### src/rtl/ysyx_2022040010_wb_arb_if.sv
// Signal bundle between the WB stage / MDU (master side) and the regfile write-port arbiter (slave side).
interface ysyx_2022040010_wb_arb_if #(
    parameter int XLEN  = 64,
    parameter int DEPTH = 2
);
    localparam int CW = $clog2(DEPTH) + 1;

    logic            pipe_we;
    logic [4:0]      pipe_waddr;
    logic [XLEN-1:0] pipe_wdata;
    logic            mdu_valid;
    logic            mdu_ready;
    logic [4:0]      mdu_waddr;
    logic [XLEN-1:0] mdu_wdata;
    logic            rf_we;
    logic [4:0]      rf_waddr;
    logic [XLEN-1:0] rf_wdata;
    logic            rf_src;
    logic            stall_req;
    logic [31:0]     pend_mask;
    logic [CW-1:0]   fifo_cnt;

    modport master (
        output pipe_we, pipe_waddr, pipe_wdata, mdu_valid, mdu_waddr, mdu_wdata,
        input  mdu_ready, rf_we, rf_waddr, rf_wdata, rf_src, stall_req, pend_mask, fifo_cnt
    );

    modport slave (
        input  pipe_we, pipe_waddr, pipe_wdata, mdu_valid, mdu_waddr, mdu_wdata,
        output mdu_ready, rf_we, rf_waddr, rf_wdata, rf_src, stall_req, pend_mask, fifo_cnt
    );
endinterface

### src/rtl/ysyx_2022040010_wb_arb.sv
// Regfile write-port arbiter: pipeline writes win, MDU results queue in a FIFO and drain into idle slots,
// with a one-cycle forced drain (stall_req) when the FIFO starves.
module ysyx_2022040010_wb_arb #(
    parameter int XLEN         = 64,
    parameter int DEPTH        = 2,
    parameter int STARVE_LIMIT = 4,
    parameter int CNT_W        = 3
) (
    input  logic                   clk,
    input  logic                   rst,
    ysyx_2022040010_wb_arb_if.slave bus
);
    localparam int PTR_W = $clog2(DEPTH);
    localparam int CW    = PTR_W + 1;

    typedef enum logic [1:0] {S_IDLE, S_PEND, S_FORCE} state_t;

    state_t           r_state, w_state_nxt;
    logic [CW-1:0]    r_cnt, w_cnt_nxt;
    logic [PTR_W-1:0] r_rd_ptr, r_wr_ptr;
    logic [DEPTH-1:0] r_vld;
    logic [4:0]       r_fifo_addr [DEPTH];
    logic [XLEN-1:0]  r_fifo_data [DEPTH];
    logic [CNT_W-1:0] r_starve, w_starve_nxt;
    logic             r_rf_we, r_rf_src;
    logic [4:0]       r_rf_waddr;
    logic [XLEN-1:0]  r_rf_wdata;
    logic             w_pipe_eff, w_pop, w_push, w_ready;
    logic [31:0]      w_pend;

    // In FORCE the WB stage is stalled, so whatever it presents is a bubble.
    assign w_pipe_eff = bus.pipe_we && (bus.pipe_waddr != 5'd0) && (r_state != S_FORCE);
    assign w_pop      = (r_cnt != '0) && (!w_pipe_eff || (r_state == S_FORCE));
    assign w_ready    = (r_cnt < CW'(DEPTH));
    assign w_push     = bus.mdu_valid && w_ready && (bus.mdu_waddr != 5'd0);

    // NOTE: every always_comb output gets a default first so no path leaves it unassigned (no latch).
    always_comb begin
        w_cnt_nxt = r_cnt;
        if (w_push && !w_pop)
            w_cnt_nxt = r_cnt + CW'(1);
        else if (!w_push && w_pop)
            w_cnt_nxt = r_cnt - CW'(1);
    end

    always_comb begin
        w_starve_nxt = '0;
        if ((r_cnt != '0) && !w_pop)
            w_starve_nxt = (r_starve == CNT_W'(STARVE_LIMIT)) ? r_starve : r_starve + CNT_W'(1);
    end

    always_comb begin
        w_state_nxt = r_state;
        case (r_state)
            S_IDLE:  if (w_push) w_state_nxt = S_PEND;
            S_PEND: begin
                if (w_cnt_nxt == '0)
                    w_state_nxt = S_IDLE;
                else if (w_starve_nxt == CNT_W'(STARVE_LIMIT))
                    w_state_nxt = S_FORCE;
            end
            S_FORCE: w_state_nxt = (w_cnt_nxt != '0) ? S_PEND : S_IDLE;
            default: w_state_nxt = S_IDLE;
        endcase
    end

    // NOTE: sequential state uses non-blocking assignments so all registers update from pre-edge values.
    always_ff @(posedge clk) begin
        if (rst) begin
            r_state  <= S_IDLE;
            r_cnt    <= '0;
            r_rd_ptr <= '0;
            r_wr_ptr <= '0;
            r_vld    <= '0;
            r_starve <= '0;
        end else begin
            r_state  <= w_state_nxt;
            r_cnt    <= w_cnt_nxt;
            r_starve <= w_starve_nxt;
            if (w_pop) begin
                r_vld[r_rd_ptr] <= 1'b0;
                r_rd_ptr        <= r_rd_ptr + PTR_W'(1);
            end
            if (w_push) begin
                r_vld[r_wr_ptr] <= 1'b1;
                r_wr_ptr        <= r_wr_ptr + PTR_W'(1);
            end
        end
    end

    // NOTE: payload storage is not reset; the valid bits alone decide what is live.
    always_ff @(posedge clk) begin
        if (w_push) begin
            r_fifo_addr[r_wr_ptr] <= bus.mdu_waddr;
            r_fifo_data[r_wr_ptr] <= bus.mdu_wdata;
        end
    end

    always_ff @(posedge clk) begin
        if (rst) begin
            r_rf_we    <= 1'b0;
            r_rf_waddr <= '0;
            r_rf_wdata <= '0;
            r_rf_src   <= 1'b0;
        end else if (w_pipe_eff) begin
            r_rf_we    <= 1'b1;
            r_rf_waddr <= bus.pipe_waddr;
            r_rf_wdata <= bus.pipe_wdata;
            r_rf_src   <= 1'b0;
        end else if (w_pop) begin
            r_rf_we    <= 1'b1;
            r_rf_waddr <= r_fifo_addr[r_rd_ptr];
            r_rf_wdata <= r_fifo_data[r_rd_ptr];
            r_rf_src   <= 1'b1;
        end else begin
            r_rf_we    <= 1'b0;
        end
    end

    always_comb begin
        w_pend = '0;
        for (int i = 0; i < DEPTH; i++)
            if (r_vld[i]) w_pend[r_fifo_addr[i]] = 1'b1;
        w_pend[0] = 1'b0;
    end

    assign bus.mdu_ready = w_ready;
    assign bus.rf_we     = r_rf_we;
    assign bus.rf_waddr  = r_rf_waddr;
    assign bus.rf_wdata  = r_rf_wdata;
    assign bus.rf_src    = r_rf_src;
    assign bus.stall_req = (r_state == S_FORCE);
    assign bus.pend_mask = w_pend;
    assign bus.fifo_cnt  = r_cnt;
endmodule

### src/flat_wrapper.sv
// flat-port wrapper written by rule: the top's interface ports become plain ports
module ysyx_2022040010_wb_arb_flat 
#(
    parameter int XLEN         = 64,
    parameter int DEPTH        = 2,
    parameter int STARVE_LIMIT = 4,
    parameter int CNT_W        = 3
)
  (clk, rst, bus_pipe_we, bus_pipe_waddr, bus_pipe_wdata, bus_mdu_valid, bus_mdu_waddr, bus_mdu_wdata, bus_mdu_ready, bus_rf_we, bus_rf_waddr, bus_rf_wdata, bus_rf_src, bus_stall_req, bus_pend_mask, bus_fifo_cnt);
  ysyx_2022040010_wb_arb_if #(.XLEN(XLEN), .DEPTH(DEPTH)) bus_i ();
  input  logic clk;
  input  logic rst;
  input wire logic [$bits(bus_i.pipe_we)-1:0] bus_pipe_we;
  input wire logic [$bits(bus_i.pipe_waddr)-1:0] bus_pipe_waddr;
  input wire logic [$bits(bus_i.pipe_wdata)-1:0] bus_pipe_wdata;
  input wire logic [$bits(bus_i.mdu_valid)-1:0] bus_mdu_valid;
  input wire logic [$bits(bus_i.mdu_waddr)-1:0] bus_mdu_waddr;
  input wire logic [$bits(bus_i.mdu_wdata)-1:0] bus_mdu_wdata;
  output wire logic [$bits(bus_i.mdu_ready)-1:0] bus_mdu_ready;
  output wire logic [$bits(bus_i.rf_we)-1:0] bus_rf_we;
  output wire logic [$bits(bus_i.rf_waddr)-1:0] bus_rf_waddr;
  output wire logic [$bits(bus_i.rf_wdata)-1:0] bus_rf_wdata;
  output wire logic [$bits(bus_i.rf_src)-1:0] bus_rf_src;
  output wire logic [$bits(bus_i.stall_req)-1:0] bus_stall_req;
  output wire logic [$bits(bus_i.pend_mask)-1:0] bus_pend_mask;
  output wire logic [$bits(bus_i.fifo_cnt)-1:0] bus_fifo_cnt;
  assign bus_i.pipe_we = bus_pipe_we;
  assign bus_i.pipe_waddr = bus_pipe_waddr;
  assign bus_i.pipe_wdata = bus_pipe_wdata;
  assign bus_i.mdu_valid = bus_mdu_valid;
  assign bus_i.mdu_waddr = bus_mdu_waddr;
  assign bus_i.mdu_wdata = bus_mdu_wdata;
  assign bus_mdu_ready = bus_i.mdu_ready;
  assign bus_rf_we = bus_i.rf_we;
  assign bus_rf_waddr = bus_i.rf_waddr;
  assign bus_rf_wdata = bus_i.rf_wdata;
  assign bus_rf_src = bus_i.rf_src;
  assign bus_stall_req = bus_i.stall_req;
  assign bus_pend_mask = bus_i.pend_mask;
  assign bus_fifo_cnt = bus_i.fifo_cnt;
  ysyx_2022040010_wb_arb #(.XLEN(XLEN), .DEPTH(DEPTH), .STARVE_LIMIT(STARVE_LIMIT), .CNT_W(CNT_W)) u_core (.clk(clk), .rst(rst), .bus(bus_i));
endmodule
### config.mk
export PLATFORM = asap7
export DESIGN_NAME = ysyx_2022040010_wb_arb_flat
export DESIGN_NICKNAME = d
export VERILOG_FILES = /design/src/rtl/ysyx_2022040010_wb_arb_if.sv /design/src/rtl/ysyx_2022040010_wb_arb.sv /design/src/flat_wrapper.sv
export SDC_FILE = /design/constraint.sdc
export NUM_CORES = 1
export LEC_CHECK = 0
export BUFFER_PORTS_ARGS = -buffer_cell BUFx4_ASAP7_75t_R
export CORE_UTILIZATION = 50
export CORNER = BC
export DETAILED_ROUTE_END_ITERATION = 6
export GPL_TIMING_DRIVEN = 0
export HOLD_SLACK_MARGIN = 6.0
export PLACE_DENSITY = 0.78
export SLEW_MARGIN = 20
export SYNTH_ARGS = -nofsm -noshare
export SYNTH_HDL_FRONTEND = slang
export SYNTH_SLANG_ARGS = --single-unit
export TNS_END_PERCENT = 1
### constraint.sdc
# times in ps, capacitances in fF
create_clock -name clk -period 190 [get_ports clk]
set_input_delay 47.5 -clock clk [delete_from_list [all_inputs] [get_ports clk]]
set_output_delay 47.5 -clock clk [all_outputs]
set_load 1 [all_outputs]
Yosys cells after proc, flatten, opt, wreduce, memory -nomap -nowiden
Memories as Yosys holds them, arrays and structs flattened. A register that Yosys moved wholly into a read port is not among the register bits.
Cells that the tools add are included.
- memory bits (writable): 138
- flip-flop bits (word level): 82
- output and inout bits: 107
- memories kept: 2
- input port bits: 142
- logic and storage cells: 96
- memory list (memory ; words ; width ; rd ports ; clocked after memory_dff ; wr ports ; RTL line ; RTL):
    u_core.r_fifo_data ; 2 ; 64 ; 1 ; 1 ; 1 ; ysyx_2022040010_wb_arb.sv:23 ; logic [XLEN-1:0] r_fifo_data [DEPTH];
    u_core.r_fifo_addr ; 2 ; 5 ; 3 ; 1 ; 1 ; ysyx_2022040010_wb_arb.sv:22 ; logic [4:0] r_fifo_addr [DEPTH];
- multiplexer cells: 34
- magnitude comparators: 9
- equal/unequal tests: 7
- reduce and logical (&&, ||, !) cells: 25
- add/sub/neg operators: 5
- bitwise operators: 4
- operators with widths (cell ; count):
    two-way mux 64 bit ; 2
    two-way mux 32 bit ; 2
    OR 32 bit ; 1
    two-way mux 2 bit ; 8
    two-way mux 1 bit ; 13
    logical AND 1 bit ; 12
    less-than comparator 5 x 6 -> 1 bit (second input constant) ; 2
    demux 1 bit (select 5 bit) ; 2
    >= comparator 5 x 1 -> 1 bit (second input constant) ; 2
    two-way mux 5 bit ; 2
    nonzero test 5 bit ; 2
    == test 3 bit (second input constant) ; 2
    two-way mux 3 bit ; 2
    one-hot mux 2 bit (3 select lines) ; 1
    nonzero test 2 bit ; 3
    zero test 2 bit ; 2
    less-than comparator 1 x 2 -> 1 bit (second input constant) ; 2
    adder 3 x 1 -> 3 bit (second input constant) ; 1
    zero test 1 bit ; 3
    != test 3 x 1 -> 1 bit (second input constant) ; 1
    adder 1 bit (second input constant) ; 2
    adder 2 x 1 -> 2 bit (second input constant) ; 1
    bitwise AND 2 bit ; 1
    demux 1 bit (select 1 bit) ; 2
    other kinds (12) ; 13

Depth between registers and ports, before layout
- depth after elaboration: 13
- mapped depth: 7
- mapped depth without buffers: 5

Worst setup path before layout
No wires, ideal clock.
- path kind: input port to flip-flop
- start point: input bus_mdu_waddr[4]
- end point: memory u_core.r_fifo_addr[1][2]
- stages: 7
- data arrival time: 183.2 ps
- required time: 174.8 ps
- buffers on the path: 2
- library setup time: 15.2 ps
- slack: -8.4 ps
- path through: OR5x1 > NAND3x1 > NOR2x2 > BUFx6f > BUFx6f > NOR2x1 > AO21x1
- longest elaborated chain between the ends: 4
- RTL lines (what ; RTL line ; RTL):
    from (decl) ; flat_wrapper.sv:17 ; input wire logic [$bits(bus_i.mdu_waddr)-1:0] bus_mdu_waddr;
    nonzero test 5 bit ; ysyx_2022040010_wb_arb.sv:35 ; assign w_push = bus.mdu_valid && w_ready && (bus.mdu_waddr != 5'd0);
    logical AND 1 bit ; ysyx_2022040010_wb_arb.sv:35 ;
    two-way mux 1 bit ; ysyx_2022040010_wb_arb.sv:93 ; if (w_push) begin
    two-way mux 1 bit (not written as such) ; ysyx_2022040010_wb_arb.sv:94 ; r_fifo_addr[r_wr_ptr] <= bus.mdu_waddr;
    to (decl) ; ysyx_2022040010_wb_arb.sv:22 ;
No other way between the ends.

==> impl_metrics.py <==
metrics = {
    "status": {
        "status": "complete, but fails checks",
        "violations": "setup timing",
    },
    "clocking": {
        "clock-sinks": 221,
        "cts_buffers": 26,
        "clockBufferDepth": 3,
        "cts_tree": "built",
        "cts-root-buf": "BUFx4",
        "clk_pin_slew_ps": 12,
        "htree_levels": 1,
        "worstSkewPairLatency_ps": 73,
    },
    "grt": {
        "grt_overflow_total": 0,
        "grt_util_all_layers_pct": 12.2,
        "grt_pass1_vias": 11700,
        "grt_pass1_wl_um": 5850,
        "grt_max_degree": 13,
    },
    "timing": {
        "min_period_over_period_pct": 133,
        "setup_tns_ps": -1861,
        "finalCriticalPeriod_ps": 252,
        "tightest_slew_ps": 54.3,
        "setup_slack_ps": -62.2,
        "relSlewSlack_pct": 83.0,
        "fmaxAchievable_mhz": 3960,
        "slew_viol_final": 0,
        "rsz0062_at_grt": "yes",
        "clock_skew_ps": 5.15,
        "setup_viol": 34,
        "hold_violations": 0,
        "holdWs_ps": 11.6,
    },
    "layout": {
        "diodes": 0,
        "syn2layout_area_growth_pct": 34.0,
        "final_common_cell": "DFFHQNx1",
        "drive_gt1_share_pct": 49.5,
        "final_cells": 1794,
        "final_cell_mix": "215 x DFFHQNx1, 210 x BUFx2, 195 x AO21x1",
        "stdcell_area_um2": 200,
        "fin_nets": 1792,
    },
    "yosys": {
        "synthSimpleGateAreaFrac_pct": 19.7,
        "synth_comb_area_leader": "compound AO/OA/AOI/OAI gates",
        "synth_compound_gate_area_share_pct": 27.2,
        "synthAdderAreaFrac_pct": 0,
        "async_flop_share_pct": 0,
        "syn_area_um2": 149,
        "ys_seq_elements": 221,
        "syn_area_per_cell_um2": 0.124,
        "postSynthCellCount": 1199,
        "seq_area_frac_synth_pct": 43.2,
        "synth-main-ff-cell": "DFFHQNx1",
        "ys_types": 33,
        "syn_nets": 1341,
        "synthXorXnorAreaFrac_pct": 0.215,
        "synth_warnings": 1,
    },
    "placed_design": {
        "place_area_um2": 178,
        "dpl.cell_count": 1572,
        "gp_congestion": 0.564,
        "dp_hpwl_um": 2700,
        "port_buffers": 247,
    },
    "pwr": {
        "irDropWorstVdd_mv": 11.7,
        "leakage_uw": 0.128,
        "powerDensity_mw_per_mm2": 27500,
        "total_power_uw": 5500,
    },
    "critical_path": {
        "worst_setup_path_start_kind": "flop",
        "critPathMaxFanout": 5,
        "arrival_ps": 205,
        "required_ps": 143,
        "worstSetupPathType": "reg2out",
        "critPathCaptureType": "output port",
    },
    "detailed_routing": {
        "antenna_left": 0,
        "wl_m3_um": 1780,
        "wirelength_um": 3810,
        "num_vias": 12400,
        "post_drt_wl_per_cell_um": 2.12,
        "wirelength_m2_um": 1420,
        "drc_errors": 0,
        "dr.pass1.iters": 4,
        "viasPerCell": 6.89,
        "dr_wl_m4_um": 441,
        "first_iter_violations": 306,
    },
    "die": {
        "fp.dieArea_um2": 371,
        "die_h_um": 19.3,
        "start_util_pct": 50.9,
        "rows": 63,
        "pin_count": 249,
        "coreArea_um2": 293,
        "die_w_um": 19.3,
    },
    "flow_run": {
        "max_cap_viol_count": 0,
    },
    "worst_hold_path": {
        "hp-class": "in2reg",
    },
}
registers in the layout, summed over array words and instances (netlist names), 2 cells and up, named ones only:
register,cells
u_core.r_state,2
u_core.bus.rf_waddr,5
u_core.bus.fifo_cnt,2
u_core.bus.rf_wdata,64
u_core.r_fifo_data,128
u_core.r_starve,3
u_core.r_vld,2
u_core.r_fifo_addr,10
worst paths after layout:
kind | from | slack (ps) | endpoint | cells after the start
worst max-delay path | u_core.r_fifo_addr[0][3] | -62 | bus_pend_mask[31] | 5
worst min-delay path | bus_mdu_valid | 12 | u_core.r_state[0] | 4
worst max register to register | u_core.bus.fifo_cnt[1] | 3 | u_core.r_fifo_data[0][38] | 6
worst min register to register | u_core.r_state[1] | 47 | u_core.r_state[1] | 1
worst max-delay path: stages (launching register included):
cell      delay (ps)
DFFHQNx1          35
BUFx3             18
OR3x2             26
OR4x1             28
NAND2x1           11
BUFx4f            14
where the power goes:
group / internal, uW / total [uW] / leakage, uW / switching, uW
logic: 931 / 1600 / 0.0873 / 672
clock network: 823 / 1450 / 0.00534 / 624
registers: 2240 / 2450 / 0.0349 / 215
logic make-up after synthesis:
group | Yosys count
AND/OR/NAND/NOR | 332
buffers and inverters | 250
flip-flops | 221
other | 1
XOR/XNOR | 2
AO/OA/AOI/OAI | 393
layer usage:
metal  part of all wire [%]  up-vias  GRT usage (%)
M4                       12      184           3.99
M3                       47      835           24.1
M2                       37     6459           28.1
M7                        0        -              0
M1                        -     4885              -
M5                      4.6        0           3.33
M6                        0        0              0
stage by stage:
step                      worst slack, ps  utilization [%]
after floorplan                     -6.42                -
after detailed placement            -44.9             60.8
after global routing                -71.7             68.2
after CTS                           -63.6             67.2
final                               -62.2             68.2
after global placement              -42.5             60.8
layout make-up:
| type | count | area [um^2] |
|---|---|---|
| fillers | 1508 | 93.0 |
| clock buffers | 45 | 6.40 |
| flip-flops and latches | 221 | 64.5 |
| well taps | 126 | 3.67 |
| plain buffers | 89 | 7.92 |
| tie cells | 1 | 0.0437 |
| inverters | 161 | 7.16 |
| clock inverters | 1 | 0.0729 |
| multi-input cells | 727 | 70.8 |
| repair buffers | 423 | 39.3 |
cells in the mapped netlist, drive strengths merged, types with 2 or more instances:
| cell | count | area share, % |
|---|---|---|
| BUF | 89 | 4.9 |
| XNOR2 | 2 | 0.21 |
| AND3 | 27 | 1.6 |
| OA211 | 141 | 11 |
| OR4 | 3 | 0.21 |
| DFFHQN | 221 | 43 |
| AND2 | 6 | 0.39 |
| INV | 161 | 4.7 |
| NAND2 | 72 | 4.2 |
| AOI221 | 2 | 0.27 |
| OA21 | 5 | 0.34 |
| OAI22 | 3 | 0.29 |
| OR2 | 68 | 4.0 |
| AO22 | 27 | 2.4 |
| OR3 | 6 | 0.35 |
| NOR2 | 145 | 8.5 |
| AO21 | 212 | 13 |
repair_timing:
action,CTS,global route
endpoints found under the hold margin,142,22
endpoints found under the setup margin,94,189
hold buffers,136,19
setup buffers,21,0
pin swaps,5,2
gates resized for setup,30,95
(Power assumes the default switching activity.)
